[config.mk]
export PLATFORM = asap7
export DESIGN_NAME = pacman_move_ctrl_flat
export DESIGN_NICKNAME = d
export VERILOG_FILES = /design/src/rtl/pacman_move_ctrl_if.sv /design/src/rtl/pacman_move_ctrl.sv /design/src/flat_wrapper.sv
export SDC_FILE = /design/constraint.sdc
export NUM_CORES = 1
export LEC_CHECK = 0
export ABC_AREA = 1
export BUFFER_PORTS_ARGS = -buffer_cell BUFx2_ASAP7_75t_R
export CELL_PAD_IN_SITES_DETAIL_PLACEMENT = 2
export CELL_PAD_IN_SITES_GLOBAL_PLACEMENT = 2
export CORE_AREA = 1 1 12.6 12.8
export CORNER = WC
export CTS_CLUSTER_DIAMETER = 8
export CTS_CLUSTER_SIZE = 30
export DETAILED_ROUTE_END_ITERATION = 10
export DIE_AREA = 0 0 13.6 13.8
export HOLD_SLACK_MARGIN = 10.0
export MAX_ROUTING_LAYER = M5
export PLACE_DENSITY_LB_ADDON = 0.2
export SYNTH_ARGS = -nofsm -noshare
export SYNTH_HDL_FRONTEND = slang
export SYNTH_SLANG_ARGS = --single-unit
[constraint.sdc]
# times in ps, capacitances in fF
create_clock -name clk -period 420 [get_ports clk]
set_clock_uncertainty 5 [all_clocks]
set_input_delay 0 -clock clk [delete_from_list [all_inputs] [get_ports clk]]
set_output_delay 0 -clock clk [all_outputs]
set_load 2 [all_outputs]
[src/rtl/pacman_move_ctrl_if.sv]
// Bus between the Pac-Man move controller, its frame/player inputs,
// the legal-move checker and the renderer.
//
// Handshake: frame_tick is a one-cycle request pulse with no ready;
// the controller samples it only when busy is low and drops it otherwise.
// The checker has no valid/ready either: legal_moves is trusted
// LOOKUP_LAT cycles after xpos/ypos/query_dir were last changed, and the
// controller keeps all three stable for that whole window. moved is a
// one-cycle strobe issued in the same cycle that xpos/ypos show the new
// position.
interface pacman_move_ctrl_if;
    logic       frame_tick;
    logic [3:0] req_dir;
    logic [3:0] legal_moves;
    logic [9:0] xpos;
    logic [9:0] ypos;
    logic [3:0] query_dir;
    logic [3:0] cur_dir;
    logic       busy;
    logic       moved;

    modport master (
        input  frame_tick, req_dir, legal_moves,
        output xpos, ypos, query_dir, cur_dir, busy, moved
    );

    modport slave (
        output frame_tick, req_dir, legal_moves,
        input  xpos, ypos, query_dir, cur_dir, busy, moved
    );
endinterface

[src/rtl/pacman_move_ctrl.sv]
// Pac-Man position/direction controller.
// Each accepted frame tick asks the legal-move checker about the requested
// direction and/or the current one, then steps the sprite by STEP pixels.
// Optional build macro PACMAN_TUNNEL_WRAP_EN: the horizontal axis wraps
// around (tunnel) instead of clamping; the vertical axis always clamps.
module pacman_move_ctrl #(
    parameter logic [9:0] START_X    = 10'd170,
    parameter logic [9:0] START_Y    = 10'd54,
    parameter logic [3:0] STEP       = 4'd2,
    parameter int         LOOKUP_LAT = 3,
    parameter logic [9:0] X_MIN      = 10'd150,
    parameter logic [9:0] X_MAX      = 10'd610,
    parameter logic [9:0] Y_MIN      = 10'd34,
    parameter logic [9:0] Y_MAX      = 10'd494
) (
    input  logic                      clk,
    input  logic                      rst_n,
    pacman_move_ctrl_if.master        bus,
    output logic [1:0]                state_dbg
);

    typedef enum logic [1:0] {
        IDLE  = 2'd0,
        Q_REQ = 2'd1,
        Q_CUR = 2'd2,
        STEP_S = 2'd3
    } state_t;

    localparam int CW = (LOOKUP_LAT < 2) ? 1 : $clog2(LOOKUP_LAT);
    localparam logic [CW-1:0] CNT_LAST = CW'(LOOKUP_LAT - 1);

    localparam logic signed [10:0] X_MIN_S = {1'b0, X_MIN};
    localparam logic signed [10:0] X_MAX_S = {1'b0, X_MAX};
    localparam logic signed [10:0] Y_MIN_S = {1'b0, Y_MIN};
    localparam logic signed [10:0] Y_MAX_S = {1'b0, Y_MAX};
    localparam logic signed [10:0] STEP_S11 = {7'd0, STEP};

    state_t        state, state_n;
    logic [CW-1:0] cnt, cnt_n;
    logic [3:0]    req_q, req_n;
    logic [3:0]    query_q, query_n;
    logic [3:0]    cur_q, cur_n;
    logic [9:0]    x_q, x_n;
    logic [9:0]    y_q, y_n;
    logic          moved_q, moved_n;

    logic signed [10:0] x_dec, x_inc, y_dec, y_inc;
    logic [9:0]         step_x, step_y;

    function automatic logic is_onehot(input logic [3:0] v);
        return (v != 4'd0) && ((v & (v - 4'd1)) == 4'd0);
    endfunction

    assign x_dec = $signed({1'b0, x_q}) - STEP_S11;
    assign x_inc = $signed({1'b0, x_q}) + STEP_S11;
    assign y_dec = $signed({1'b0, y_q}) - STEP_S11;
    assign y_inc = $signed({1'b0, y_q}) + STEP_S11;

    // Candidate position for a step along cur_dir, with clamp or tunnel wrap.
    always_comb begin
        step_x = x_q;
        step_y = y_q;
        unique case (cur_q)
            4'b0001: begin
                if (x_dec < X_MIN_S) begin
`ifdef PACMAN_TUNNEL_WRAP_EN
                    step_x = X_MAX;
`else
                    step_x = X_MIN;
`endif
                end else begin
                    step_x = x_dec[9:0];
                end
            end
            4'b0010: begin
                if (x_inc > X_MAX_S) begin
`ifdef PACMAN_TUNNEL_WRAP_EN
                    step_x = X_MIN;
`else
                    step_x = X_MAX;
`endif
                end else begin
                    step_x = x_inc[9:0];
                end
            end
            4'b0100: step_y = (y_dec < Y_MIN_S) ? Y_MIN : y_dec[9:0];
            4'b1000: step_y = (y_inc > Y_MAX_S) ? Y_MAX : y_inc[9:0];
            default: ;
        endcase
    end

    // Next-state and next-output decision for the move FSM.
    always_comb begin
        state_n = state;
        cnt_n   = cnt;
        req_n   = req_q;
        query_n = query_q;
        cur_n   = cur_q;
        x_n     = x_q;
        y_n     = y_q;
        moved_n = 1'b0;
        unique case (state)
            IDLE: begin
                cnt_n = '0;
                if (bus.frame_tick) begin
                    req_n = bus.req_dir;
                    if (is_onehot(bus.req_dir)) begin
                        query_n = bus.req_dir;
                        state_n = Q_REQ;
                    end else if (cur_q != 4'd0) begin
                        query_n = cur_q;
                        state_n = Q_CUR;
                    end
                end
            end
            Q_REQ: begin
                if (cnt == CNT_LAST) begin
                    cnt_n = '0;
                    if ((bus.legal_moves & req_q) != 4'd0) begin
                        cur_n   = req_q;
                        state_n = STEP_S;
                    end else if (cur_q != 4'd0) begin
                        query_n = cur_q;
                        state_n = Q_CUR;
                    end else begin
                        state_n = IDLE;
                    end
                end else begin
                    cnt_n = cnt + CW'(1);
                end
            end
            Q_CUR: begin
                if (cnt == CNT_LAST) begin
                    cnt_n = '0;
                    if ((bus.legal_moves & cur_q) != 4'd0) begin
                        state_n = STEP_S;
                    end else begin
                        cur_n   = 4'd0;
                        state_n = IDLE;
                    end
                end else begin
                    cnt_n = cnt + CW'(1);
                end
            end
            STEP_S: begin
                x_n     = step_x;
                y_n     = step_y;
                moved_n = 1'b1;
                state_n = IDLE;
            end
            default: state_n = IDLE;
        endcase
    end

    // State and output registers; reset drops any in-flight move.
    always_ff @(posedge clk or negedge rst_n) begin
        if (!rst_n) begin
            state   <= IDLE;
            cnt     <= '0;
            req_q   <= 4'd0;
            query_q <= 4'd0;
            cur_q   <= 4'd0;
            x_q     <= START_X;
            y_q     <= START_Y;
            moved_q <= 1'b0;
        end else begin
            state   <= state_n;
            cnt     <= cnt_n;
            req_q   <= req_n;
            query_q <= query_n;
            cur_q   <= cur_n;
            x_q     <= x_n;
            y_q     <= y_n;
            moved_q <= moved_n;
        end
    end

    assign bus.xpos      = x_q;
    assign bus.ypos      = y_q;
    assign bus.query_dir = query_q;
    assign bus.cur_dir   = cur_q;
    assign bus.busy      = (state != IDLE);
    assign bus.moved     = moved_q;
    assign state_dbg     = state;

endmodule

[src/flat_wrapper.sv]
// flat-port wrapper written by rule: the top's interface ports become plain ports
module pacman_move_ctrl_flat 
#(
    parameter logic [9:0] START_X    = 10'd170,
    parameter logic [9:0] START_Y    = 10'd54,
    parameter logic [3:0] STEP       = 4'd2,
    parameter int         LOOKUP_LAT = 3,
    parameter logic [9:0] X_MIN      = 10'd150,
    parameter logic [9:0] X_MAX      = 10'd610,
    parameter logic [9:0] Y_MIN      = 10'd34,
    parameter logic [9:0] Y_MAX      = 10'd494
)
  (clk, rst_n, state_dbg, bus_frame_tick, bus_req_dir, bus_legal_moves, bus_xpos, bus_ypos, bus_query_dir, bus_cur_dir, bus_busy, bus_moved);
  pacman_move_ctrl_if bus_i ();
  input  logic clk;
  input  logic rst_n;
  output logic [1:0] state_dbg;
  input wire logic [$bits(bus_i.frame_tick)-1:0] bus_frame_tick;
  input wire logic [$bits(bus_i.req_dir)-1:0] bus_req_dir;
  input wire logic [$bits(bus_i.legal_moves)-1:0] bus_legal_moves;
  output wire logic [$bits(bus_i.xpos)-1:0] bus_xpos;
  output wire logic [$bits(bus_i.ypos)-1:0] bus_ypos;
  output wire logic [$bits(bus_i.query_dir)-1:0] bus_query_dir;
  output wire logic [$bits(bus_i.cur_dir)-1:0] bus_cur_dir;
  output wire logic [$bits(bus_i.busy)-1:0] bus_busy;
  output wire logic [$bits(bus_i.moved)-1:0] bus_moved;
  assign bus_i.frame_tick = bus_frame_tick;
  assign bus_i.req_dir = bus_req_dir;
  assign bus_i.legal_moves = bus_legal_moves;
  assign bus_xpos = bus_i.xpos;
  assign bus_ypos = bus_i.ypos;
  assign bus_query_dir = bus_i.query_dir;
  assign bus_cur_dir = bus_i.cur_dir;
  assign bus_busy = bus_i.busy;
  assign bus_moved = bus_i.moved;
  pacman_move_ctrl #(.START_X(START_X), .START_Y(START_Y), .STEP(STEP), .LOOKUP_LAT(LOOKUP_LAT), .X_MIN(X_MIN), .X_MAX(X_MAX), .Y_MIN(Y_MIN), .Y_MAX(Y_MAX)) u_core (.clk(clk), .rst_n(rst_n), .bus(bus_i), .state_dbg(state_dbg));
endmodule
## Yosys cells after proc, flatten, opt, wreduce, memory -nomap -nowiden

Cells that the tools add are included.

- Register bits after elaboration: 37
- Input bits: 11
- Output and inout port bits: 32
- Logic and storage cells: 85

- Add/sub/neg operators: 6
- $lt $le $gt $ge: 4
- Equality and inequality tests: 15
- Muxes and demuxes: 29
- Bitwise operators: 3
- Reductions and logical operators: 20

Operators by type and width:

| cell | count |
|---|---|
| 10-bit two-way mux | 4 |
| 10-bit one-hot mux with 2 select lines | 2 |
| 4-bit two-way mux | 9 |
| 10-bit by 2-bit adder with 11-bit output (second input constant) | 2 |
| 10-bit by 2-bit subtractor with 11-bit output (second input constant) | 2 |
| 2-bit two-way mux | 9 |
| 4-bit one-hot mux with 2 select lines | 2 |
| 4-bit nonzero test | 4 |
| 4-bit bitwise AND | 3 |
| 2-bit nonzero test | 6 |
| 11-bit by 10-bit > comparator with 1-bit output (second input constant) | 1 |
| 11-bit > comparator (second input constant) | 1 |
| 11-bit by 7-bit < comparator with 1-bit output (second input constant) | 1 |
| 11-bit by 9-bit < comparator with 1-bit output (second input constant) | 1 |
| 2-bit one-hot mux with 4 select lines | 1 |
| 4-bit AND reduction | 2 |
| 2-bit equality test (second input constant) | 3 |
| 2-bit by 1-bit inequality test with 1-bit output (second input constant) | 3 |
| 2-bit inequality test (second input constant) | 3 |
| 2-bit AND reduction | 3 |
| 5-bit AND reduction | 1 |
| 4-bit by 1-bit equality test with 1-bit output (second input constant) | 1 |
| 4-bit by 2-bit equality test with 1-bit output (second input constant) | 1 |
| 4-bit by 3-bit equality test with 1-bit output (second input constant) | 1 |
| 11 further kinds | 11 |

## Logic depth before layout (Yosys ltp)

Gate-level depths: netlist of run 1.

- Depth in word-level cells: 7
- Mapped depth: 10

## Least setup slack after synthesis of run 1

Ideal clock, no wire load.

- Path type: reg-to-reg
- Start: reg u_core.y_q[3], in the netlist u_core.bus.ypos[3]
- End: reg u_core.y_q[6], in the netlist u_core.bus.ypos[6]
- Setup time: 37.8 ps
- Arrival time: 417.7 ps
- Slack: -40.5 ps
- Stages on the path, launching flop included: 11
- Buffers on the path: 0
- Period minus slack after synthesis: 460.5 ps
- Path through: DFFASRHQNx1 > NOR2x1 > NAND2x2 > NOR2x2 > NAND2x2 > NOR2x2 > XOR2x2 > NOR2x2 > INVx3 > OAI21x1 > AOI21x1

- Word-level cells in the longest chain between the ends: 4
- Elaborated cells between the ends (all ways): 7

Ends and longest elaborated chain:

| item | RTL line | source |
|---|---|---|
| start, declared | pacman_move_ctrl.sv:44 | `logic [9:0] y_q, y_n;` |
| start signal, assigned | pacman_move_ctrl.sv:173 | `y_q <= y_n;` |
| 10-bit by 2-bit adder with 11-bit output / 10-bit by 2-bit subtractor with 11-bit output (equally long branches) | pacman_move_ctrl.sv:57, pacman_move_ctrl.sv:56 |  |
| 11-bit by 10-bit > comparator with 1-bit output / 11-bit by 7-bit < comparator with 1-bit output (equally long branches) | pacman_move_ctrl.sv:87, pacman_move_ctrl.sv:86 |  |
| 10-bit two-way mux (on tied branches) | pacman_move_ctrl.sv:87, pacman_move_ctrl.sv:86 |  |
| 10-bit one-hot mux with 2 select lines (*) | pacman_move_ctrl.sv:63 | `unique case (cur_q)` |

Mark *: on every way between the ends. The rest lies on a longest branch, timed or not.
A chain may end at the register's enable or synchronous reset.

## Worst setup path in the final report of run 1

- Start: reg u_core.y_q[1], in the netlist u_core.bus.ypos[1]
- End: reg u_core.y_q[3], in the netlist u_core.bus.ypos[3]

Same word-level chain as after synthesis.

==> results.py, run 1 <==
metrics = {
    "status": {
        "status": "complete, but fails checks",
        "violations": "negative setup slack",
    },
    "yosys": {
        "synth_commonest_cells": "INVx1, NOR2x1, DFFASRHQNx1, NAND2x1, AOI21x1",
        "synth_area_leaders": "DFFASRHQNx1, AOI21x1, NOR2x1, OAI21x1, NAND2x1",
        "async_flop_share_pct": 100,
        "synth_area_per_cell_sq_um": 0.123,
        "synth.largest_area_cell": "DFFASRHQNx1",
        "synth.most_common_cell": "INVx1",
        "netlist_instances": 372,
        "synth_area_sq_um": 45.7,
        "synth_top_area_share_pct": 29.0,
        "ys_seq_area_share_pct": 29.0,
        "yosys.cell_types.count": 35,
        "yosysWarnings": 1,
        "ys_seq_elements": 35,
        "synthFlopType": "DFFASRHQNx1",
    },
    "cts": {
        "clock_sinks": 35,
        "cts-root-buf": "BUFx4",
        "clk_pin_slew_worst_paths_ps": 42,
        "cts_buffers": 5,
        "clk_latency_ps": 82,
        "cts_tree": "built",
        "htreeDepth": 2,
        "clock_path_buffers": 2,
    },
    "global_route": {
        "gr-total-overflow": 0,
        "grt_max_degree": 23,
        "grt_pass1_vias": 3760,
        "grt_usage_pct": 10.1,
        "grt_pass1_wl_um": 1850,
    },
    "sta": {
        "setup-violations-final": 17,
        "worst_pin_slew_ps": 186,
        "final.setup.worst_slack_ps": -43.3,
        "rsz0062_at_grt": "yes",
        "fmax_mhz": 2160,
        "timing.final.crit_share_pct": 110,
        "maxSlewViolCount": 0,
        "hold_viol": 0,
        "slew-limit-headroom_pct": 41.9,
        "fin_crit_ps": 463,
    },
    "cells_and_area": {
        "area_growth_syn_to_layout_pct": 33.1,
        "seq_area_sq_um": 13.3,
        "multiInputGateArea_sq_um": 28.1,
        "drive_gt1_share_pct": 41.8,
        "fin_nets": 562,
        "antenna-diode-count": 0,
        "nFillCells": 952,
    },
    "worst_setup_path": {
        "crit_type": "reg -> reg",
        "required_ps": 470,
        "worstPathMaxFanout": 5,
        "endpoint_kind": "register",
        "critPathLaunchType": "register",
        "arrival_ps": 513,
    },
    "detailed_routing": {
        "final_antenna_net_count": 0,
        "via_count": 3671,
        "drc_errors": 0,
        "post_drt_via_cell_ratio": 5.75,
        "first_pass_iters": 3,
        "dr.first_iter.drc_count": 39,
        "wl_per_cell_um": 1.82,
        "drt-total-wl_um": 1160,
    },
    "place": {
        "dp.final_hpwl_um": 917,
        "portBuffers": 40,
        "place_congestion": 0.576,
        "dpl_worst_slack_ps": -37.7,
    },
    "die": {
        "die_h_um": 13.8,
        "fp.dieW_um": 13.6,
        "core-area_sq_um": 134,
        "die_area_sq_um": 188,
        "start_util_pct": 34.0,
        "io_pins": 43,
        "core.rowCount": 43,
    },
    "job": {
        "max_cap_viol_count": 0,
    },
    "pwr": {
        "p_leak_nw": 614,
        "peakVddDrop_mv": 3.45,
        "p_per_area_nw_per_um2": 13400,
        "p_total_w": 0.000817,
    },
    "worst_hold_path": {
        "hold_path.class": "in -> async",
    },
}
[cell usage in the layout (no fill, tap or decap), types with 7 or more instances in the layout]
master	count
BUFx2	141
INVx1	57
NOR2x1	40
DFFASRHQNx1	35
TIEHIx1	35
NAND2x1	34
AOI21x1	32
OAI21x1	27
XOR2x2	19
AO21x1	19
AND2x2	12
INVx2	10
AND3x1	10
OA21x2	8
NAND3x1	8
NOR2x2	7
NAND2x2	7
BUFx3	7
[worst max-delay path: stages (launching register included)]
cell and delay [ps]:
DFFASRHQNx1 129, NAND2x2 38, NOR2x2 36, NAND2x1 26, XOR2x2 48, NAND2x1 20, NOR2x1 22, OAI21x1 55
AOI21x1 28, AOI21x1 23
[report_power, final]
group	switching (W)	leakage (nW)	total [W]	internal, W
Clock	0.0000322	13.2	0.0000526	0.0000203
Combinational	0.000319	516	0.000596	0.000276
Sequential	0.0000390	84.2	0.000169	0.000130
Total	0.000391	614	0.000817	0.000426
[layout make-up]
| class | instances | share of cell area (%) |
|---|---|---|
| Inverter | 69 | 5.30 |
| Tap cell | 86 | 4.13 |
| Clock buffer | 5 | 0.840 |
| Clock inverter | 3 | 0.480 |
| Multi-Input combinational cell | 252 | 46.2 |
| Sequential cell | 35 | 21.8 |
| Tie cell | 37 | 2.66 |
| Timing Repair Buffer | 151 | 18.6 |
[path summary, 6_finish.rpt]
kind | depth (start not counted) | end | startpoint | slack (ps)
max in group asynchronous | 5 | u_core.bus.xpos[7] | rst_n | 274
worst min register to register | 2 | u_core.bus.cur_dir[2] | u_core.req_q[2] | 103
worst max-delay path | 9 | u_core.bus.ypos[3] | u_core.bus.ypos[1] | -43
worst min-delay path | 5 | u_core.bus.query_dir[3] | rst_n | 14
worst max register to register | 9 | u_core.bus.ypos[3] | u_core.bus.ypos[1] | -43
min in group clk | 5 | u_core.state_dbg[0] | bus_legal_moves[3] | 14
[metal layers]
layer | routed length [um] | vias to the layer above | part of all wire, % | GRT usage [%]
M1 | - | 1500 | - | -
M2 | 464 | 2066 | 40 | 16.8
M3 | 640 | 79 | 55 | 17.4
M4 | 36 | 26 | 3.1 | 1.55
M5 | 21 | 0 | 1.8 | 1.54
M6 | 0 | 0 | 0 | -
M7 | 0 | - | 0 | -
[kinds of logic (layout without fill, tap and decap cells)]
group	Yosys count	count (layout)	synth area share (%)
other	2	37	0.192
XOR/XNOR	20	20	7.05
flip-flops	35	35	29.0
AND/OR/NAND/NOR	129	129	28.7
AO/OA/AOI/OAI	103	103	25.4
buffers and inverters	83	228	9.58
[state kept, by name, summed over array words and instances, names as in the netlist]
register	flops
u_core.bus.xpos	9
u_core.bus.ypos	9
u_core.bus.cur_dir	4
u_core.bus.query_dir	4
u_core.req_q	4
u_core.cnt	2
u_core.state_dbg	2
u_core.bus.moved	1
[metrics by stage]
stage | area (sq um) | TNS, ps | std cells | util (%) | hold slack (ps)
floorplan | 47.3 | -376 | 407 | - | -47.8
global placement | 57.1 | -294 | 592 | 42.5 | 37.0
detailed placement | 57.1 | -389 | 592 | 42.5 | 38.0
CTS | 59.8 | -382 | 626 | 44.6 | 11.3
global route | 60.8 | -772 | 638 | 45.3 | 14.5
finish | 60.8 | -408 | 638 | 45.3 | 13.8
[what timing repair did]
action                                  CTS  global route
gates resized for setup                   2             3
hold buffers                             18             0
endpoints found under the hold margin    34             0
endpoints found under the setup margin   17            20
pin swaps                                15            16
setup buffers                             8            12
(Power assumes the default switching activity.)
==> inputs of run 2 (changes only) <==
CORE_AREA = 1 1 13.5 13.7   (was 1 1 12.6 12.8)
DIE_AREA = 0 0 14.5 14.7   (was 0 0 13.6 13.8)
==> run 2 against run 1 <==
  * Clock power decreased by 4.4%
  * Count of clock-buffer cells in the layout unchanged
  * Utilization decreased by 5.9 points
  * The run still ends with negative setup slack unresolved
  * Sequential power about the same
  * Total power decreased by 0.75%
  * Critical path depth unchanged
  * Register-to-register slack improved by 11 ps
==> results.py, run 2 (synthesized netlist as in run 1, its figures left out) <==
metrics = {
    "sta": {
        "worst_pin_slew_ps": 197,
        "fin_crit_ps": 452,
        "slew-limit-headroom_pct": 38.3,
        "fmax_mhz": 2210,
        "hold_viol": 0,
        "maxSlewViolCount": 0,
        "final.setup.worst_slack_ps": -32.3,
        "tns_ps": -281,
        "timing.final.crit_share_pct": 108,
        "setup-violations-final": 16,
        "rsz0062_at_grt": "yes",
    },
    "place": {
        "place_congestion": 0.564,
        "placed_cell_area_sq_um": 57.7,
        "dpl_worst_slack_ps": -42.7,
        "portBuffers": 40,
        "dp.final_hpwl_um": 932,
    },
    "global_route": {
        "grt_max_degree": 24,
        "gr-total-overflow": 0,
        "grt_usage_pct": 9.10,
        "grt_pass1_wl_um": 1880,
        "grt_pass1_vias": 3785,
    },
    "pwr": {
        "p_comb_share_pct": 73.3,
        "switchingPower_w": 0.000387,
        "peakVddDrop_mv": 2.71,
        "p_leak_nw": 619,
        "sw_frac_of_total_pct": 47.7,
        "clkPwrFrac_pct": 6.2,
        "p_per_area_nw_per_um2": 13300,
        "seqPwrFrac_pct": 20.5,
        "p_int_w": 0.000424,
    },
    "status": {
        "status": "complete, but fails checks",
        "violations": "negative setup slack",
    },
    "worst_setup_path": {
        "slowest_delay_ps": 129,
        "crit_type": "reg -> reg",
        "crit_chain": "NAND2x2, NOR2x2, NAND2x1, XOR2x2, NAND2x1, NOR2x1, OAI21x1, AOI21x1, AOI21x1",
        "critPathLaunchType": "register",
        "worstPathMaxFanout": 5,
        "required_ps": 475,
        "arrival_ps": 507,
        "endpoint_kind": "register",
        "crit_path_top_delay_cell": "DFFASRHQNx1",
    },
    "cts": {
        "clk_pin_slew_worst_paths_ps": 39,
        "cts_buffers": 5,
        "cts_tree": "built",
        "cts-root-buf": "BUFx4",
        "htreeDepth": 2,
        "clk_latency_ps": 84,
        "clock_sinks": 35,
        "clock_path_buffers": 2,
    },
    "die": {
        "die_area_sq_um": 213,
        "start_util_pct": 29.5,
        "core.rowCount": 46,
        "core-area_sq_um": 155,
        "fp.dieW_um": 14.5,
        "die_h_um": 14.7,
        "io_pins": 43,
    },
    "cells_and_area": {
        "fin_nets": 564,
        "antenna-diode-count": 0,
        "layout_common_cells": "BUFx2, INVx1, NOR2x1",
        "final_area_sq_um": 61.1,
        "area_growth_syn_to_layout_pct": 33.8,
        "drive_gt1_share_pct": 42.2,
        "final_common_cell": "BUFx2",
    },
    "detailed_routing": {
        "drt-total-wl_um": 1150,
        "dr.first_iter.drc_count": 59,
        "via_count": 3594,
        "drc_errors": 0,
        "wl_per_cell_um": 1.78,
        "first_pass_iters": 3,
        "post_drt_via_cell_ratio": 5.56,
        "final_antenna_net_count": 0,
    },
    "worst_hold_path": {
        "hold_path.class": "in -> reg",
    },
    "job": {
        "max_cap_viol_count": 0,
    },
}
run 2: metrics by stage:
step,cells,total power (W),util [%],hold WS (ps)
finish,646,0.000811,39.5,13.0
global route,646,0.000855,39.5,10.2
CTS,639,0.000814,39.1,10.3
detailed placement,605,0.000741,37.2,37.6
global placement,605,0.000735,37.2,37.8
floorplan,407,0.000583,-,-47.8
run 2: power groups by stage:
stage | combinational (W) | clock [W] | sequential [W]
after detailed placement | 0.000570 | 0 | 0.000171
final | 0.000595 | 0.0000503 | 0.000166
after global placement | 0.000564 | 0 | 0.000170
after floorplan | 0.000411 | 0 | 0.000172
after CTS | 0.000595 | 0.0000515 | 0.000167
after global routing | 0.000631 | 0.0000539 | 0.000170
run 2: metal layers:
layer | up-vias | wire, um | global-route usage (%)
M7 | - | 0 | -
M6 | 0 | 0 | -
M5 | 0 | 24 | 1.59
M4 | 24 | 37 | 1.66
M3 | 73 | 592 | 15.1
M2 | 1993 | 498 | 15.4
M1 | 1504 | - | -
run 2: critical path, delay by kind of cell (launching register included):
kind                      cells  cell delay, ps
and+or+nand+nor               5             143
DFF                           1             129
AOI/OAI and AO/OA             3             101
xor gates and xnor gates      1              48
run 2: path summary, 6_finish.rpt:
path | startpoint | to | slack, ps | cells past startpoint
max in group asynchronous | rst_n | u_core.bus.xpos[3] | 263 | 5
min reg2reg | u_core.bus.xpos[7] | u_core.bus.xpos[7] | 99 | 1
max | u_core.bus.ypos[2] | u_core.bus.ypos[6] | -32 | 9
max reg2reg | u_core.bus.ypos[2] | u_core.bus.ypos[6] | -32 | 9
min | bus_legal_moves[0] | u_core.state_dbg[0] | 13 | 5
min in group asynchronous | rst_n | u_core.bus.cur_dir[3] | 16 | 5
run 2: timing repair:
| action | 4_1_cts | 5_1_grt |
|---|---|---|
| resized for setup | 8 | 0 |
| hold endpoints to repair | 35 | 1 |
| setup buffers | 7 | 6 |
| setup endpoints to repair | 17 | 17 |
| pin swaps | 20 | 9 |
| hold buffers | 19 | 1 |
run 2: final cells by class:
class,instances,area [sq um]
fillers,1021,93.8
clock buffers,5,0.510
tie cells,37,1.62
multi-input cells,252,28.1
clock inverters,3,0.233
flip-flops and latches,35,13.3
repair buffers,153,11.5
inverters,69,3.22
well taps,92,2.68
==> inputs of run 3 (changes only) <==
ABC_AREA = unset   (was 1)
CORE_AREA = 1 1 13 13.2   (was 1 1 13.5 13.7)
DIE_AREA = 0 0 14 14.2   (was 0 0 14.5 14.7)
RECOVER_POWER = 100   (was unset)
clock period = 520 ps   (was 420 ps; I/O delays follow)
==> run 3 against run 2 <==
  * The run now ends clean
  * Synthesized area decreased by 8.1%
  * Flip-flop and latch count stayed put
  * Worst hold slack gained 1.6 ps
  * Global-route usage decreased by 0.22 points
  * Count of clock-buffer cells in the layout increased by 1
  * Fmax down 2.5%
  * Non-clock buffer count down 76
  * Clock power shrank 27%
  * Combinational power down 46%
  * Highest routed layer unchanged
==> results.py, run 3 <==
metrics = {
    "sta": {
        "rsz0062_at_grt": "no",
        "timing.final.crit_share_pct": 89.2,
        "final.setup.worst_slack_ps": 56.0,
        "fmax_mhz": 2160,
        "hold_viol": 0,
        "setup-violations-final": 0,
        "worst_pin_slew_ps": 201,
        "fin_crit_ps": 464,
        "maxSlewViolCount": 0,
        "tns_ps": 0,
        "slew-limit-headroom_pct": 37.1,
    },
    "yosys": {
        "async_flop_share_pct": 100,
        "synth_area_per_cell_sq_um": 0.129,
        "ys_seq_area_share_pct": 31.6,
        "synth_top_area_share_pct": 31.6,
        "synth_area_sq_um": 42.0,
        "yosys.cell_types.count": 40,
        "synth_area_leaders": "DFFASRHQNx1, AO21x1, OA211x2, INVx1, OA21x2",
        "synth.most_common_cell": "INVx1",
        "yosysWarnings": 1,
        "synth_commonest_cells": "INVx1, DFFASRHQNx1, AO21x1",
        "synth.largest_area_cell": "DFFASRHQNx1",
        "netlist_instances": 325,
        "ys_seq_elements": 35,
        "synthFlopType": "DFFASRHQNx1",
    },
    "cells_and_area": {
        "final_area_sq_um": 49.9,
        "fin_nets": 428,
        "seq_area_sq_um": 13.3,
        "drive_gt1_share_pct": 36.5,
        "area_growth_syn_to_layout_pct": 19.0,
        "layout_common_cells": "BUFx2, INVx1, DFFASRHQNx1, TIEHIx1, AO21x1",
        "nFillCells": 884,
        "antenna-diode-count": 0,
        "multiInputGateArea_sq_um": 24.5,
        "final_common_cell": "BUFx2",
    },
    "job": {
        "max_cap_viol_count": 0,
    },
    "pwr": {
        "peakVddDrop_mv": 1.47,
        "p_per_area_nw_per_um2": 9740,
        "p_leak_nw": 493,
    },
    "detailed_routing": {
        "drc_errors": 0,
        "via_count": 3444,
        "drt-total-wl_um": 1070,
        "wl_per_cell_um": 2.12,
        "dr.first_iter.drc_count": 88,
        "final_antenna_net_count": 0,
        "wl_m2_um": 433,
        "post_drt_via_cell_ratio": 6.82,
        "highest_layer": "M5",
        "first_pass_iters": 3,
        "route.m4.wl_um": 53,
        "wl_m3_um": 550,
    },
    "cts": {
        "clock_path_buffers": 2,
        "cts_setup_buffers": 0,
        "clk_latency_ps": 80,
        "cts-root-buf": "BUFx4",
        "clk_pin_slew_worst_paths_ps": 33,
        "cts_tree": "built",
        "htreeDepth": 2,
        "cts_buffers": 5,
        "clock_sinks": 35,
    },
    "die": {
        "core-area_sq_um": 142,
        "fp.dieW_um": 14,
        "core.rowCount": 44,
        "die_area_sq_um": 199,
        "io_pins": 43,
        "die_h_um": 14.2,
        "start_util_pct": 29.6,
    },
    "worst_setup_path": {
        "endpoint_kind": "register",
        "r2r_start": "u_core.bus.cur_dir[1]",
        "reg2reg_depth": 6,
        "crit_chain": "BUFx2, AND2x2, AND3x1, BUFx2, AND4x1, AO221x1",
        "crit_top_cell": "BUFx2",
        "reg2reg_slack_ps": 56,
        "critPathLaunchType": "register",
        "crit_type": "reg -> reg",
        "r2r-end": "u_core.bus.ypos[7]",
        "required_ps": 569,
        "arrival_ps": 513,
        "worstPathMaxFanout": 10,
        "slowest_delay_ps": 114,
        "crit_path_top_delay_cell": "DFFASRHQNx1",
    },
    "global_route": {
        "gr-total-overflow": 0,
        "grt_max_degree": 25,
        "grt_pass1_vias": 3343,
        "grt_pass1_wl_um": 1710,
        "grt_usage_pct": 8.89,
    },
    "place": {
        "dpl_worst_slack_ps": 64.9,
        "portBuffers": 40,
        "dp.final_hpwl_um": 826,
        "placed_cell_area_sq_um": 47.9,
        "place_congestion": 0.602,
    },
    "status": {
        "status": "complete, no violations",
    },
    "worst_hold_path": {
        "hold_path.class": "in -> async",
    },
}
-- run 3: changes by cell type after synthesis, moves of 8 or more --
cell and change:
OAI21x1 -15, NOR2x1 -29, AOI21x1 -27, OA211x2 +12, OR3x1 +12, INVx1 -20, OA21x2 +8, BUFx3 +8
XOR2x2 -17, NAND2x1 -22
-- run 3: layout make-up --
cell class                 count  area share [%]
sequential                    35            26.6
clock inverter                 1           0.146
clock buffer                   6            1.17
timing repair buffer          77            11.2
tap                           88            5.14
inverter                      40            3.50
multi-input combinational    221            49.0
tie                           37            3.24
-- run 3: worst max-delay path, delay by kind of cell, from the launching register on --
| family | cells | cell delay, ps |
|---|---|---|
| AO/OA/AOI/OAI | 1 | 31 |
| AND/OR/NAND/NOR | 3 | 159 |
| buffers and inverters | 2 | 126 |
| flip-flops | 1 | 114 |
-- run 3: what timing repair did --
action                    CTS  global route
resized for setup           0             0
hold buffers               19             0
hold endpoints to repair   34             0
-- run 3: how the worst max path moves through the flow --
stage	start	to	slack, ps	depth (start not counted)
2_1_floorplan	u_core.bus.xpos[6]	u_core.bus.xpos[3]	67	7
3_3_place_gp	u_core.bus.cur_dir[2]	u_core.bus.xpos[3]	70	5
3_5_place_dp	u_core.bus.cur_dir[2]	u_core.bus.xpos[4]	65	5
4_1_cts	u_core.bus.cur_dir[2]	u_core.bus.xpos[4]	59	5
5_1_grt	u_core.state_dbg[0]	u_core.bus.ypos[6]	35	7
6_report	u_core.bus.cur_dir[1]	u_core.bus.ypos[7]	56	6
-- run 3: routing by layer --
layer	GRT usage, %	vias up
M1	-	1309
M2	15.3	1982
M3	14.4	119
M4	1.40	34
M5	1.87	0
M6	-	0
M7	-	-
-- run 3: cell families after synthesis --
group	count (synthesis)	synth area share (%)
flip-flops	35	31.6
buffers and inverters	67	9.90
XOR/XNOR	9	3.44
other	2	0.208
AND/OR/NAND/NOR	99	22.5
AO/OA/AOI/OAI	113	32.3
-- run 3: stage by stage --
stage / instances / power (W) / hold WS [ps] / util [%]
finish: 505 / 0.000486 / 14.6 / 35.2
global route: 505 / 0.000511 / 16.5 / 35.2
CTS: 505 / 0.000492 / 13.8 / 35.2
detailed placement: 479 / 0.000448 / 34.3 / 33.8
global placement: 479 / 0.000445 / 34.1 / 33.8
floorplan: 360 / 0.000397 / -47.8 / -
-- run 3: power by group --
part / internal, W / switching, W
Combinational: 0.000151 / 0.000172
Clock: 0.0000157 / 0.0000211
Sequential: 0.0000956 / 0.0000314
Total: 0.000262 / 0.000224
